### src/rtl/clk_div_pkg.sv
// clk_div_pkg: shared types and defaults for the clk_div_ctrl divider.
//   state_e      FSM state encoding (IDLE, RUN, STOP)
//   CNT_W_DEF    default width of ratio and counter
//   DIV_RST_DEF  default active ratio after reset
package clk_div_pkg;

  localparam int CNT_W_DEF   = 8;
  localparam int DIV_RST_DEF = 4;

  typedef enum logic [1:0] {
    ST_IDLE = 2'd0,
    ST_RUN  = 2'd1,
    ST_STOP = 2'd2
  } state_e;

endpackage

### src/rtl/clk_div_ctrl_if.sv
// clk_div_ctrl_if: run request, ratio config handshake and divider outputs.
//   en         run request (level)
//   cfg_valid  ratio offered, cfg_div carries it; cfg_ready = can accept
//   cfg_err    one-cycle pulse when a zero ratio was accepted
//   tick       one-cycle enable at the last cycle of each period
//   div_out    divided square wave
//   busy       divider is running or finishing its last period
//   cur_div    active ratio
interface clk_div_ctrl_if #(parameter int CNT_W = 8);

  logic             en;
  logic             cfg_valid;
  logic [CNT_W-1:0] cfg_div;
  logic             cfg_ready;
  logic             cfg_err;
  logic             tick;
  logic             div_out;
  logic             busy;
  logic [CNT_W-1:0] cur_div;

  modport master (
    output en, cfg_valid, cfg_div,
    input  cfg_ready, cfg_err, tick, div_out, busy, cur_div
  );

  modport slave (
    input  en, cfg_valid, cfg_div,
    output cfg_ready, cfg_err, tick, div_out, busy, cur_div
  );

endinterface

### src/rtl/div_period_cnt.sv
// div_period_cnt: period counter with terminal-count and half-period compares.
//   clk, rst    clock, async active-high reset
//   run         count this cycle (otherwise the counter is held at 0)
//   cur_div     ratio of the period in progress (drives the wrap compare)
//   nxt_div     ratio that will be active next cycle (drives the look-ahead compares)
//   wrap        counter is at cur_div-1 while running
//   tick_nxt    next count value is the last of its period
//   div_nxt     next count value lies in the high phase
module div_period_cnt #(
  parameter int CNT_W = 8
) (
  input  logic             clk,
  input  logic             rst,
  input  logic             run,
  input  logic [CNT_W-1:0] cur_div,
  input  logic [CNT_W-1:0] nxt_div,
  output logic             wrap,
  output logic             tick_nxt,
  output logic             div_nxt
);

  localparam logic [CNT_W-1:0] ONE = CNT_W'(1);

  logic [CNT_W-1:0] cnt;
  logic [CNT_W-1:0] cnt_nxt;
  logic [CNT_W-1:0] half;

  assign wrap = run && (cnt == cur_div - ONE);

  always_comb begin
    cnt_nxt = '0;
    if (run && !wrap) cnt_nxt = cnt + ONE;
  end

  // ceil(N/2) without widening: N>>1 plus the odd bit
  assign half     = (nxt_div >> 1) + {{(CNT_W-1){1'b0}}, nxt_div[0]};
  assign tick_nxt = (cnt_nxt == nxt_div - ONE);
  assign div_nxt  = (cnt_nxt < half);

  always_ff @(posedge clk or posedge rst) begin
    if (rst) cnt <= '0;
    else     cnt <= cnt_nxt;
  end

endmodule

### src/rtl/clk_div_ctrl.sv
// clk_div_ctrl: programmable glitch-free divider controller.
//   clk, rst  sole clock, async active-high reset
//   bus       clk_div_ctrl_if.slave (run request, ratio config, divider outputs)
// All outputs are flops loaded from next-cycle values; cfg_ready is !pend_vld.
module clk_div_ctrl
  import clk_div_pkg::*;
#(
  parameter int CNT_W   = CNT_W_DEF,
  parameter int DIV_RST = DIV_RST_DEF
) (
  input  logic           clk,
  input  logic           rst,
  clk_div_ctrl_if.slave  bus
);

  localparam logic [1:0] IDLE = ST_IDLE;
  localparam logic [1:0] RUN  = ST_RUN;
  localparam logic [1:0] STOP = ST_STOP;

  logic [1:0]       state, state_nxt;
  logic [CNT_W-1:0] cur_div_q, pend, ratio_nxt;
  logic             pend_vld;
  logic             run, active_nxt, accept, cfg_zero, apply_pend;
  logic             wrap, tick_nxt, div_nxt;
  logic             tick_q, div_q, busy_q, err_q;

  assign run        = (state != IDLE);
  assign accept     = bus.cfg_valid && !pend_vld;
  assign cfg_zero   = (bus.cfg_div == '0);
  // A ratio accepted in the final STOP wrap lands in IDLE still pending; it is
  // applied there so the handshake never stalls.
  assign apply_pend = pend_vld && (!run || wrap);
  assign active_nxt = (state_nxt != IDLE);

  always_comb begin
    ratio_nxt = cur_div_q;
    if (apply_pend)                      ratio_nxt = pend;
    else if (!run && accept && !cfg_zero) ratio_nxt = bus.cfg_div;
  end

  // en has priority in STOP, so re-raising it even in the wrap cycle keeps running
  always_comb begin
    state_nxt = state;
    case (state)
      IDLE:    if (bus.en) state_nxt = RUN;
      RUN:     if (!bus.en) state_nxt = STOP;
      STOP:    if (bus.en) state_nxt = RUN;
               else if (wrap) state_nxt = IDLE;
      default: state_nxt = IDLE;
    endcase
  end

  div_period_cnt #(.CNT_W(CNT_W)) u_cnt (
    .clk      (clk),
    .rst      (rst),
    .run      (run),
    .cur_div  (cur_div_q),
    .nxt_div  (ratio_nxt),
    .wrap     (wrap),
    .tick_nxt (tick_nxt),
    .div_nxt  (div_nxt)
  );

  always_ff @(posedge clk or posedge rst) begin
    if (rst) begin
      state     <= IDLE;
      cur_div_q <= CNT_W'(DIV_RST);
      pend      <= '0;
      pend_vld  <= 1'b0;
      tick_q    <= 1'b0;
      div_q     <= 1'b0;
      busy_q    <= 1'b0;
      err_q     <= 1'b0;
    end else begin
      state     <= state_nxt;
      cur_div_q <= ratio_nxt;
      if (apply_pend) pend_vld <= 1'b0;
      if (run && accept && !cfg_zero) begin
        pend     <= bus.cfg_div;
        pend_vld <= 1'b1;
      end
      tick_q <= active_nxt && tick_nxt;
      div_q  <= active_nxt && div_nxt;
      busy_q <= active_nxt;
      err_q  <= accept && cfg_zero;
    end
  end

  assign bus.cfg_ready = !pend_vld;
  assign bus.cfg_err   = err_q;
  assign bus.tick      = tick_q;
  assign bus.div_out   = div_q;
  assign bus.busy      = busy_q;
  assign bus.cur_div   = cur_div_q;

endmodule

### src/flat_wrapper.sv
// flat-port wrapper written by rule: the top's interface ports become plain ports
module clk_div_ctrl_flat import clk_div_pkg::*;
#(
  parameter int CNT_W   = CNT_W_DEF,
  parameter int DIV_RST = DIV_RST_DEF
)
  (clk, rst, bus_en, bus_cfg_valid, bus_cfg_div, bus_cfg_ready, bus_cfg_err, bus_tick, bus_div_out, bus_busy, bus_cur_div);
  clk_div_ctrl_if #(.CNT_W(CNT_W)) bus_i ();
  input  logic clk;
  input  logic rst;
  input wire logic [$bits(bus_i.en)-1:0] bus_en;
  input wire logic [$bits(bus_i.cfg_valid)-1:0] bus_cfg_valid;
  input wire logic [$bits(bus_i.cfg_div)-1:0] bus_cfg_div;
  output wire logic [$bits(bus_i.cfg_ready)-1:0] bus_cfg_ready;
  output wire logic [$bits(bus_i.cfg_err)-1:0] bus_cfg_err;
  output wire logic [$bits(bus_i.tick)-1:0] bus_tick;
  output wire logic [$bits(bus_i.div_out)-1:0] bus_div_out;
  output wire logic [$bits(bus_i.busy)-1:0] bus_busy;
  output wire logic [$bits(bus_i.cur_div)-1:0] bus_cur_div;
  assign bus_i.en = bus_en;
  assign bus_i.cfg_valid = bus_cfg_valid;
  assign bus_i.cfg_div = bus_cfg_div;
  assign bus_cfg_ready = bus_i.cfg_ready;
  assign bus_cfg_err = bus_i.cfg_err;
  assign bus_tick = bus_i.tick;
  assign bus_div_out = bus_i.div_out;
  assign bus_busy = bus_i.busy;
  assign bus_cur_div = bus_i.cur_div;
  clk_div_ctrl #(.CNT_W(CNT_W), .DIV_RST(DIV_RST)) u_core (.clk(clk), .rst(rst), .bus(bus_i));
endmodule
### config.mk
export PLATFORM = ihp-sg13g2
export DESIGN_NAME = clk_div_ctrl_flat
export DESIGN_NICKNAME = d
export VERILOG_FILES = /design/src/rtl/clk_div_pkg.sv /design/src/rtl/clk_div_ctrl_if.sv /design/src/rtl/div_period_cnt.sv /design/src/rtl/clk_div_ctrl.sv /design/src/flat_wrapper.sv
export SDC_FILE = /design/constraint.sdc
export NUM_CORES = 1
export LEC_CHECK = 0
export ABC_AREA = 1
export BUFFER_PORTS_ARGS = -buffer_cell sg13g2_buf_4
export CAP_MARGIN = 20
export CORE_MARGIN = 20
export CORE_UTILIZATION = 60
export CTS_BUF_LIST = sg13g2_buf_16
export DETAILED_ROUTE_END_ITERATION = 12
export GPL_ROUTABILITY_DRIVEN = 0
export GPL_TIMING_DRIVEN = 1
export PLACE_DENSITY = 0.83
export SYNTH_ARGS = -nofsm -noshare
export SYNTH_HDL_FRONTEND = slang
export SYNTH_SLANG_ARGS = --single-unit
### constraint.sdc
create_clock -name clk -period 6.4 [get_ports clk]
set_clock_uncertainty 0.15 [all_clocks]
set_input_delay 1.92 -clock clk [delete_from_list [all_inputs] [get_ports clk]]
set_output_delay 1.92 -clock clk [all_outputs]
set_load 0.1 [all_outputs]
## Word-level counts from Yosys, hierarchy flattened

Cells that the tools add are included.

| storage, ports and cells | value |
|---|---|
| word-level logic and storage cells | 49 |
| output and inout bits | 13 |
| input bits | 12 |
| flip-flop bits (word level) | 31 |

| cells by class | value |
|---|---|
| add/subtract/negate cells | 4 |
| eq/ne operators | 4 |
| reductions and logical operators | 21 |
| mux-type cells | 10 |
| $lt $le $gt $ge | 1 |

Operators by type and width:

| cell | count |
|---|---|
| 8-bit two-way mux | 3 |
| 8-bit == test | 2 |
| 8-bit by 1-bit subtractor with 8-bit output, second input constant | 2 |
| 1-bit logical AND | 11 |
| 7-bit by 1-bit adder with 8-bit output | 1 |
| 8-bit by 1-bit adder with 8-bit output, second input constant | 1 |
| 8-bit zero test | 1 |
| 8-bit less-than comparator | 1 |
| 2-bit two-way mux | 4 |
| 2-bit one-hot mux with 3 select lines | 1 |
| 2-bit nonzero test | 3 |
| 1-bit zero test | 4 |
| 2-bit by 1-bit == test with 1-bit output, second input constant | 1 |
| 2-bit == test, second input constant | 1 |
| 2-bit zero test | 1 |
| 1-bit two-way mux | 2 |
| 1-bit logical OR | 1 |

## Longest topological paths before layout

Gate-level depths: netlist of the first run.

| depth | value |
|---|---|
| depth after elaboration | 9 |
| mapped depth | 26 |
| gate-level depth less buffers | 26 |

## Cells and area by module

Synthesis of the first run repeated with hierarchy kept, for this count alone.

| second synthesis, totals | value |
|---|---|
| cell total of the unflattened synthesis | 301 |
| area total of the unflattened synthesis | 3935.4 um^2 |

By module, submodules not included:

| module | instances | cells an instance | area an instance (um^2) |
|---|---|---|---|
| clk_div_ctrl | 1 | 133 | 2041.2 |
| div_period_cnt | 1 | 168 | 1894.2 |

## Worst setup path after synthesis of the first run

Ideal clock, no wire load.

| timing | value |
|---|---|
| kind | input to register |
| start point | input bus_cfg_div[5] |
| end point | register u_core.div_q (netlist: u_core.bus.div_out) |
| library setup time | 0.123 ns |
| arrival time | 3.476 ns |
| stages | 18 |
| slack | 2.651 ns |
| buffers on the path | 1 |
| cells stage by stage | inv_1 > nand4_1 > nor2_1 > nor3_1 > nand2_1 > buf_1 > nand2_1 > o21ai_1 > nand2_1 > o21ai_1 > nand3_1 > nor2_2 > nand3_1 > xnor2_1 > nor2_1 > nor2_1 > nand2_1 > a21oi_1 |

| on the way | value |
|---|---|
| longest elaborated chain between the ends | 8 |

Ends and longest elaborated chain:

| what | RTL line | source |
|---|---|---|
| start: declaration | flat_wrapper.sv:13 | `input wire logic [$bits(bus_i.cfg_div)-1:0] bus_cfg_div;` |
| 8-bit zero test | clk_div_ctrl.sv:29 | `assign cfg_zero = (bus.cfg_div == '0);` |
| 1-bit zero test | clk_div_ctrl.sv:38 | `else if (!run && accept && !cfg_zero) ratio_nxt = bus.cfg_div;` |
| 1-bit logical AND | clk_div_ctrl.sv:38 |  |
| 8-bit two-way mux | clk_div_ctrl.sv:38 |  |
| 8-bit two-way mux | clk_div_ctrl.sv:37 | `if (apply_pend) ratio_nxt = pend;` |
| via u_core.ratio_nxt[3] | clk_div_ctrl.sv:21 | `logic [CNT_W-1:0] cur_div_q, pend, ratio_nxt;` |
| 7-bit by 1-bit adder with 8-bit output | div_period_cnt.sv:36 | `assign half = (nxt_div >> 1) + {{(CNT_W-1){1'b0}}, nxt_div[0]};` |
| 8-bit less-than comparator | div_period_cnt.sv:38 | `assign div_nxt = (cnt_nxt < half);` |
| 1-bit logical AND | clk_div_ctrl.sv:83 | `div_q <= active_nxt && div_nxt;` |
| end signal: assignment | clk_div_ctrl.sv:83 |  |
| end: declaration | clk_div_ctrl.sv:25 | `logic tick_q, div_q, busy_q, err_q;` |

The timed path passes the listed nets, and every way through them passes these cells.
A chain may end at the register's enable or synchronous reset.

## Worst setup path in the final report of the first run

| timing | value |
|---|---|
| start point | input bus_cfg_div[7] |
| end point | register u_core.div_q (netlist: u_core.bus.div_out) |

Same word-level chain as after synthesis.

==> results of run 1 <==
## power by group
part,switching (W),internal (W)
registers,0.0000372,0.000338
logic,0.000264,0.000138
clock network,0.0000675,0.000204
total,0.000369,0.000680
## flip-flops by register name, summed over array words and instances, names as in the netlist
name                count
u_core.bus.tick         1
u_core.bus.busy         1
u_core.pend             8
u_core.bus.cur_div      8
u_core.pend_vld         1
u_core.bus.cfg_err      1
u_core.u_cnt.cnt        8
u_core.bus.div_out      1
u_core.state            2
## how the worst max path moves through the flow
stage / start / to / slack [ns] / cells after the start
5_1_grt: bus_cfg_div[4] / u_core.bus.div_out / 2.24 / 20
6_report: bus_cfg_div[7] / u_core.bus.div_out / 2.44 / 20
2_1_floorplan: bus_cfg_div[5] / u_core.bus.div_out / 2.65 / 18
4_1_cts: bus_cfg_div[4] / u_core.bus.div_out / 2.47 / 20
3_3_place_gp: bus_cfg_div[7] / u_core.bus.div_out / 2.39 / 20
3_5_place_dp: bus_cfg_div[4] / u_core.bus.div_out / 2.31 / 20
## layout by cell type, fill, tap and decap left out, drive strengths merged
cell	n
or2	1
nand4	4
xnor2	14
a21oi	11
nor3	10
nand2	72
nand3	16
nor2	32
o21ai	23
nor4	2
inv	46
xor2	2
buf	43
nand3b	1
dfrbpq	31
a22oi	1
nor2b	7
and2	1
nand2b	9
## layer usage
layer	part of all wire, %	GRT usage (%)	vias up
Metal5	0	0	-
Metal2	54	18.5	786
Metal1	-	-	1002
Metal3	43	10.5	25
Metal4	3.0	0.0685	0
## stage by stage
step           total power [W]  area [µm²]  util (%)
6_report               0.00105        4410      79.4
5_1_grt                0.00111        4410      79.4
4_1_cts                0.00105        4410      79.4
3_5_place_dp          0.000777        3990      72.0
3_3_place_gp          0.000771        3990      72.0
2_1_floorplan         0.000685        3610         -
## area by class of cell
| type | count | area [µm²] |
|---|---|---|
| Clock inverter | 1 | 5.44 |
| Inverter | 45 | 245 |
| Sequential cell | 31 | 1520 |
| Fill cell | 259 | 1140 |
| Multi-Input combinational cell | 206 | 1810 |
| Clock buffer | 9 | 408 |
| Timing Repair Buffer | 34 | 421 |
## kinds of logic after synthesis
group	share of synthesized area, %
AO/OA/AOI/OAI	8.85
XOR/XNOR	6.44
buffers and inverters	7.79
flip-flops	42.1
AND/OR/NAND/NOR	34.8
## critical path: stages
cell and delay [ns]:
sg13g2_buf_4 0.06, sg13g2_inv_1 0.06, sg13g2_nand4_1 0.16, sg13g2_nor2_1 0.09
sg13g2_nor3_1 0.06, sg13g2_nand2_1 0.09, sg13g2_buf_1 0.14, sg13g2_buf_1 0.17
sg13g2_nand2_1 0.07, sg13g2_o21ai_1 0.04, sg13g2_nand2b_1 0.08, sg13g2_nor2b_1 0.19
sg13g2_inv_1 0.09, sg13g2_nor2_2 0.07, sg13g2_nand3_1 0.16, sg13g2_xnor2_1 0.14
sg13g2_nor2_1 0.05, sg13g2_nor2_1 0.06, sg13g2_nand2_1 0.06, sg13g2_a21oi_1 0.06
==> implementation parameters, run 1 <==
Parameter                              Value

Outcome
  Run status    finished clean

Floorplan
  Core Box Area    5550 µm²
  Effective utilization at floorplan    65.0%
  Count of inserted tapcells    0
  Die Wd    118 µm
  Die Footprint    13800 µm²
  Number of placement rows    19
  Number of top-level pins    25
  Die height    118 µm

Clocking
  Skew-Pair Late Insertion Delay    0.16 ns
  # H-tree levels    3
  Clock Tree Root    sg13g2_buf_16
  Post-CTS Repair Setup Buffers    0
  TritonCTS buffer count    9
  Number of gates resized after cts    0
  Clk sinks    31
  Clock Path Buffers    2
  TritonCTS clock tree    built
  Clock transition at the registers of the reported paths    0.02 ns
  Cts hold-fix bufs    0

Critical path
  Maximum fanout along the worst path    8
  Critical path class    primary input to flop
  Terminus of the critical flop-to-flop path    u_core.bus.tick
  Nature of the critical path endpoint    flop
  R2r worst-path depth    20
  Startpoint class of the critical path    primary input
  Worst r2r src    u_core.bus.cur_div[1]
  Data arrival, critical path    3.84 ns
  Worst-case register-to-register setup slack    3.73 ns
  CP required    6.28 ns

Route
  Drt drc    0
  DRT iter0 DRCs    84
  Drt pass-1 iters    4
  Antenna Nets Post-Route    0
  Detailed Route WL    6.23 mm
  Via count    1813
  Routed Metal4 length    187 µm
  Routed wirelength normalized by instance count    19.1 µm
  Sum of Metal3 wire segment lengths after detailed routing    2.68 mm
  Via/cell ratio    5.56
  Metal2 routed wirelength after detailed routing    3.37 mm

Timing
  Worst-margin pin slew    0.286 ns
  Min cycle time layout    3.96 ns
  Period Utilization, post-route    61.8%
  Hold violation total from the final report    0
  Max-fanout violation count    0
  Tightest slew margin relative to the limit    88.6%
  Final critical-path setup slack    2.44 ns
  Total negative setup slack    0 ns
  Unrepaired setup endpoints after global routing    no
  Final count of negative-setup-slack endpoints    0
  Fmax    0.253 GHz
  Hold WS    0.140 ns
  Pins over their slew limit    0

Logic synthesis
  Fraction of post-synthesis cell area in the top cell type by area    42.1%
  Mean Syn Cell Area    12.6 µm²
  Fraction of the yosys area taken by sequential cells    42.1%
  Largest cells by area after synthesis    sg13g2_dfrbpq_1 (42%), sg13g2_nand2_1 (14%), sg13g2_inv_1 (6.8%)
  Post-Syn Instances    286
  Leading post-synthesis cells by instance count    sg13g2_nand2_1 (69), sg13g2_inv_1 (45), sg13g2_dfrbpq_1 (31), sg13g2_nor2_1 (28), sg13g2_o21ai_1 (23)
  Summed instance area of the synthesized netlist    3610 µm²
  Library cell occupying the most area in the post-synthesis netlist    sg13g2_dfrbpq_1
  Yosys synthesis warning count    1
  Dominant synthesized flop cell    sg13g2_dfrbpq_1
  Number of nets produced by synthesis    298
  Distinct cells, synth    22
  Flops & latches, synth    31
  Leading cell type by number of instances after synthesis    sg13g2_nand2_1

Placed design
  DP Wirelength    4.90 mm
  Placed Cells    316
  Pre-CTS worst setup slack    2.31 ns
  Count of input and output buffers    24

Hold path
  Hold path startpoint    u_core.pend[6]
  Class of the tightest hold or removal check    flop to flop
  Hold depth    2
  Destination of the worst hold path    u_core.pend[6]

Global routing
  Total gr overflow    0
  Antenna violations before repair    0
  Maximum number of pins on one net before global-route repair    9
  Global-route wire length before repair    10.6 mm
  Overall Global Routing Usage    7.01%
  Number of global-route vias before repair    1853

Final layout
  Number of antenna repair diodes    0
  Fraction of layout cells with a size suffix above 1    12.3%
  Post-Layout Cell Count    326
  Final-stage net count    339
  Synthesis-to-finish area growth    22.1%

Power and ir drop
  Leakage power    101 nW
  Worst ir drop on vdd    0.00194 V
  Total power density per cell area    238 nW/µm²

Run
  Max-capacitance violation count    0
(Power assumes the default switching activity.)
==> run 2, diff against run 1 <==
--- a/config.mk
+++ b/config.mk
@@ -9,12 +9,12 @@
 export BUFFER_PORTS_ARGS = -buffer_cell sg13g2_buf_4
 export CAP_MARGIN = 20
 export CORE_MARGIN = 20
-export CORE_UTILIZATION = 60
+export CORE_UTILIZATION = 53
 export CTS_BUF_LIST = sg13g2_buf_16
 export DETAILED_ROUTE_END_ITERATION = 12
 export GPL_ROUTABILITY_DRIVEN = 0
 export GPL_TIMING_DRIVEN = 1
-export PLACE_DENSITY = 0.83
+export PLACE_DENSITY = 0.78
 export SYNTH_ARGS = -nofsm -noshare
 export SYNTH_HDL_FRONTEND = slang
 export SYNTH_SLANG_ARGS = --single-unit
==> constraint.sdc (replaced) <==
create_clock -name clk -period 3.4 [get_ports clk]
set_clock_uncertainty 0.15 [all_clocks]
set_input_delay 1.02 -clock clk [delete_from_list [all_inputs] [get_ports clk]]
set_output_delay 1.02 -clock clk [all_outputs]
set_load 0.1 [all_outputs]
==> implementation parameters, run 2 (synthesis gave the netlist of run 1 again) <==
Parameter                              Value

Outcome
  Run status    finished clean

Critical path
  Cell-by-cell listing of the critical path    buf_4 -> inv_1 -> nand4_1 -> nor2_1 -> nor3_1 -> nand2_1 -> buf_1 -> o21ai_1 -> nand2_1 -> nand2_1 -> inv_1 -> nand3_1 -> nor2_1 -> nand3_1 -> nand2b_1 -> nand2b_1 -> nand3_1 -> nor3_1
  Critical-path top delay cell    sg13g2_nand4_1
  Nature of the critical path endpoint    flop
  Worst-case register-to-register setup slack    0.71 ns
  Delay of the slowest cell on the worst path    0.17 ns
  Worst path bufs/invs    4
  Maximum fanout along the worst path    7
  Critical path class    primary input to flop
  Startpoint class of the critical path    primary input
  CP required    3.27 ns
  Data arrival, critical path    2.93 ns
  Worst r2r src    u_core.bus.cur_div[1]
  CP top delay family    simple AND/OR/NAND/NOR gates
  First element of the critical path    bus_cfg_div[4]

Clocking
  Number of gates resized after cts    0
  Post-CTS Repair Setup Buffers    0
  Clk sinks    31
  # H-tree levels    3
  Clock Tree Root    sg13g2_buf_16
  Skew-Pair Late Insertion Delay    0.16 ns
  TritonCTS clock tree    built
  TritonCTS buffer count    9
  Clock transition at the registers of the reported paths    0.02 ns
  Cts hold-fix bufs    0
  Clock Path Buffers    2

Route
  Sum of Metal3 wire segment lengths after detailed routing    2.64 mm
  DRT iter0 DRCs    91
  Drt drc    0
  Via/cell ratio    5.44
  Via count    1774
  Routed Metal4 length    106 µm
  Routed wirelength normalized by instance count    18.8 µm
  Drt pass-1 iters    4
  Antenna Nets Post-Route    0
  Metal2 routed wirelength after detailed routing    3.39 mm
  Detailed Route WL    6.13 mm

Global routing
  Maximum number of pins on one net before global-route repair    9
  Antenna violations before repair    0
  Total gr overflow    0
  Overall Global Routing Usage    6.05%
  Number of global-route vias before repair    1780
  Global-route wire length before repair    10.5 mm

Floorplan
  Core Box Area    6520 µm²
  Number of placement rows    21
  Effective utilization at floorplan    55.4%
  Count of inserted tapcells    0
  Die Footprint    15000 µm²
  Die height    123 µm
  Die Wd    123 µm
  Number of top-level pins    25

Final layout
  Synthesis-to-finish area growth    22.1%
  Final cell area excluding filler cells    4410 µm²
  Most common cell after layout, fill and taps aside    sg13g2_nand2_1
  Final-stage net count    339
  Fraction of layout cells with a size suffix above 1    12.3%
  Number of filler cells placed in the layout    339
  Final core occ    67.6%
  Most used cells in the layout excluding fill and tap cells    sg13g2_nand2_1 (69), sg13g2_inv_1 (46), sg13g2_dfrbpq_1 (31)
  Number of antenna repair diodes    0

Hold path
  Hold path startpoint    u_core.pend[6]
  Class of the tightest hold or removal check    flop to flop

Timing
  Final count of negative-setup-slack endpoints    0
  Hold violation total from the final report    0
  Unrepaired setup endpoints after global routing    no
  Hold WS    0.136 ns
  Min cycle time layout    3.07 ns
  Worst-margin pin slew    0.294 ns
  Total negative setup slack    0 ns
  Fmax    0.326 GHz
  Final critical-path setup slack    0.335 ns
  Period Utilization, post-route    90.2%
  Pins over their slew limit    0
  Max-fanout violation count    0
  Tightest slew margin relative to the limit    88.3%

Power and ir drop
  Worst ir drop on vdd    0.00468 V
  Total power density per cell area    447 nW/µm²
  Leakage power    161 nW

Placed design
  DP Wirelength    4.87 mm
  Pre-CTS worst setup slack    0.177 ns
  Count of input and output buffers    24
  Post-DP Area    3990 µm²

Run
  Max-capacitance violation count    0
-- run 2: cell counts in the layout (fill, tap and decap cells not counted) --
No cell type changed its count.
-- run 2: area by class of cell --
class	instances	area (µm²)	share of cell area (%)
multi-input combinational	206	1810	41.0
sequential	31	1520	34.5
timing repair buffer	34	421	9.55
clock buffer	9	408	9.26
inverter	45	245	5.56
clock inverter	1	5.44	0.124
-- run 2: metal layers --
metal   part of all wire, %  track usage (%)  vias up
Metal2                   55             16.0      751
Metal5                    0                0        -
Metal3                   43             9.08       18
Metal4                  1.7                0        0
Metal1                    -                -     1005
-- run 2: where the power goes --
group / switching, W / total, W / internal, W
Combinational: 0.000495 / 0.000755 / 0.000261
Sequential: 0.0000664 / 0.000703 / 0.000636
Clock: 0.000126 / 0.000510 / 0.000384
-- run 2: path summary, 6_finish.rpt --
path | end | cells past startpoint
setup / recovery | u_core.bus.tick | 18
hold / removal | u_core.pend[6] | 2
setup reg to reg | u_core.bus.div_out | 20
hold reg to reg | u_core.pend[6] | 2
max in group asynchronous | u_core.bus.cur_div[5] | 4
min in group asynchronous | u_core.pend[0] | 2
-- run 2: worst reg2reg max path, delay by kind of cell, from the launching register on --
family / cells / stage delay [ns]
XOR/XNOR: 1 / 0.18
AND/OR/NAND/NOR: 17 / 1.80
flip-flops: 1 / 0.23
AO/OA/AOI/OAI: 1 / 0.06
buffers and inverters: 1 / 0.16
-- run 2: per-stage QoR --
stage	cells	power [W]
floorplan	286	0.00129
global placement	316	0.00145
detailed placement	316	0.00146
CTS	326	0.00198
global route	326	0.00208
finish	326	0.00197
==> run 3, diff against run 2 <==
--- a/config.mk
+++ b/config.mk
@@ -9,12 +9,12 @@
 export BUFFER_PORTS_ARGS = -buffer_cell sg13g2_buf_4
 export CAP_MARGIN = 20
 export CORE_MARGIN = 20
-export CORE_UTILIZATION = 53
+export CORE_UTILIZATION = 60
 export CTS_BUF_LIST = sg13g2_buf_16
 export DETAILED_ROUTE_END_ITERATION = 12
 export GPL_ROUTABILITY_DRIVEN = 0
 export GPL_TIMING_DRIVEN = 1
-export PLACE_DENSITY = 0.78
+export PLACE_DENSITY = 0.83
 export SYNTH_ARGS = -nofsm -noshare
 export SYNTH_HDL_FRONTEND = slang
 export SYNTH_SLANG_ARGS = --single-unit
==> constraint.sdc (replaced) <==
create_clock -name clk -period 3.9 [get_ports clk]
set_clock_uncertainty 0.15 [all_clocks]
set_input_delay 1.17 -clock clk [delete_from_list [all_inputs] [get_ports clk]]
set_output_delay 1.17 -clock clk [all_outputs]
set_load 0.1 [all_outputs]
==> implementation parameters, run 3 (synthesis gave the netlist of run 1 again) <==
Parameter                              Value

Floorplan
  Die height    118 µm
  Die Footprint    13800 µm²
  Die Wd    118 µm
  Core Box Area    5550 µm²
  Number of top-level pins    25
  Number of placement rows    19
  Count of inserted tapcells    0
  Effective utilization at floorplan    65.0%

Clocking
  TritonCTS clock tree    built
  TritonCTS buffer count    9
  Post-CTS Repair Setup Buffers    0
  Clock Tree Root    sg13g2_buf_16
  Number of gates resized after cts    0
  Clock Path Buffers    2
  # H-tree levels    3
  Cts hold-fix bufs    0
  Skew-Pair Late Insertion Delay    0.16 ns
  Clock transition at the registers of the reported paths    0.02 ns
  Clk sinks    31

Placed design
  Count of input and output buffers    24
  DP Wirelength    4.92 mm

Hold path
  Class of the tightest hold or removal check    flop to flop
  Hold depth    2
  Hold path startpoint    u_core.pend[4]

Timing
  Fmax    0.306 GHz
  Period Utilization, post-route    83.9%
  Pins over their slew limit    0
  Hold violation total from the final report    0
  Total negative setup slack    0 ns
  Worst-margin pin slew    0.263 ns
  Tightest slew margin relative to the limit    89.5%
  Max-fanout violation count    0
  Min cycle time layout    3.27 ns
  Unrepaired setup endpoints after global routing    no
  Final count of negative-setup-slack endpoints    0

Final layout
  Final-stage net count    339
  Number of antenna repair diodes    0
  Fraction of layout cells with a size suffix above 1    12.3%
  Area taken by flip-flops and latches    1520 µm²
  Area occupied by multi-input gates    1810 µm²
  Synthesis-to-finish area growth    22.1%
  Most common cell after layout, fill and taps aside    sg13g2_nand2_1
  Number of filler cells placed in the layout    262
  Most used cells in the layout excluding fill and tap cells    sg13g2_nand2_1 (69), sg13g2_inv_1 (46), sg13g2_dfrbpq_1 (31)

Global routing
  Metal3 Resource Use GR    10.5%
  Overall Global Routing Usage    6.98%
  Global-route wire length before repair    10.8 mm
  Global Route Metal2 Usage    18.4%
  Antenna violations before repair    0
  Total gr overflow    0
  Maximum number of pins on one net before global-route repair    9
  Global routing usage on Metal4    0%
  Number of global-route vias before repair    1870
  GRT busiest layer    Metal2

Critical path
  R2r worst-path depth    21
  Startpoint class of the critical path    primary input
  Delay of the slowest cell on the worst path    0.20 ns
  CP required    3.78 ns
  Cell-by-cell listing of the critical path    buf_4 -> inv_1 -> nand4_1 -> nor2_1 -> nor3_1 -> nand2_1 -> buf_1 -> buf_1 -> nand2_1 -> o21ai_1 -> nand2b_1 -> nor2b_1 -> inv_1 -> nor2_2 -> nand3_1 -> xnor2_1 -> nor2_1 -> nor2_1 -> nand2_1 -> a21oi_1
  Worst-case register-to-register setup slack    1.25 ns
  Maximum fanout along the worst path    8
  Worst path bufs/invs    5
  Data arrival, critical path    3.15 ns
  First element of the critical path    bus_cfg_div[5]
  Critical path class    primary input to flop
  Worst r2r src    u_core.bus.cur_div[1]
  Critical-path top delay cell    sg13g2_nor2b_1
  Critical Path Stages    20
  Nature of the critical path endpoint    flop
  CP top delay family    simple AND/OR/NAND/NOR gates

Power and ir drop
  Part of the power in the clock network    25.7%
  Part of the total power dissipated in combinational logic    38.6%
  Switching power total    0.000608 W
  Internal Pwr Total    0.00112 W
  Total power density per cell area    391 nW/µm²
  Leakage power    101 nW
  Seq pwr share    35.7%
  Switching share of power    35.2%
  Power consumption    0.00172 W
  Worst ir drop on vdd    0.00297 V

Route
  Via/cell ratio    5.65
  Detailed Route WL    6.34 mm
  Routed wirelength normalized by instance count    19.5 µm
  Drt drc    0
  Antenna Nets Post-Route    0
  DRT iter0 DRCs    64
  Via count    1841
  Drt pass-1 iters    4

Outcome
  Run status    finished clean

Run
  Max-capacitance violation count    0
==> run 3: cell counts in the layout (fill, tap and decap cells not counted) <==
Identical to the previous run, type by type.
==> run 3: layout make-up <==
type,count,area share [%]
sequential,31,34.5
inverter,45,5.56
clock inverter,1,0.124
clock buffer,9,9.26
timing repair buffer,34,9.55
multi-input combinational,206,41.0
==> run 3: through the flow <==
stage,hold WS [ns],utilization (%),setup slack (ns),area [µm²],cells
after floorplan,0.118,-,0.901,3610,286
after global placement,0.127,72.0,0.638,3990,316
after detailed placement,0.132,72.0,0.538,3990,316
after CTS,0.141,79.4,0.667,4410,326
after global routing,0.163,79.4,0.388,4410,326
final,0.139,79.4,0.630,4410,326
==> run 3: worst register-to-register path, stage delays in order, from the launching register on <==
cell and delay, ns:
sg13g2_dfrbpq_1 0.23, sg13g2_nor2_2 0.11, sg13g2_nand3_1 0.18, sg13g2_nor2_2 0.09
sg13g2_nand3b_1 0.12, sg13g2_nand2_1 0.05, sg13g2_nor2_1 0.04, sg13g2_nor2_2 0.08
sg13g2_nand2_2 0.10, sg13g2_nand2_2 0.09, sg13g2_nand2_2 0.11, sg13g2_nand2_1 0.05
sg13g2_nand2_1 0.11, sg13g2_nor2_1 0.15, sg13g2_nand3_1 0.21, sg13g2_nor2_2 0.10
sg13g2_nand3_1 0.18, sg13g2_xnor2_1 0.15, sg13g2_nor2_1 0.06, sg13g2_nor2_1 0.06
sg13g2_nand2_1 0.06, sg13g2_a21oi_1 0.06
==> run 3: per-layer routing <==
metal,up-vias,wire [µm]
Metal5,-,0
Metal1,1009,-
Metal3,32,2700
Metal2,800,3440
Metal4,0,197
==> run 3: final timing paths <==
path | end
setup / recovery | u_core.bus.div_out
hold / removal | u_core.pend[4]
setup reg to reg | u_core.bus.div_out
hold reg to reg | u_core.pend[4]
max in group asynchronous | u_core.u_cnt.cnt[7]
min in group asynchronous | u_core.pend[2]
==> run 3: power groups by stage <==
stage	logic, W	registers [W]	clock network [W]
3_3_place_gp	0.000646	0.000619	0
2_1_floorplan	0.000390	0.000734	0
4_1_cts	0.000667	0.000617	0.000448
3_5_place_dp	0.000658	0.000618	0
6_report	0.000666	0.000616	0.000443
5_1_grt	0.000730	0.000628	0.000459
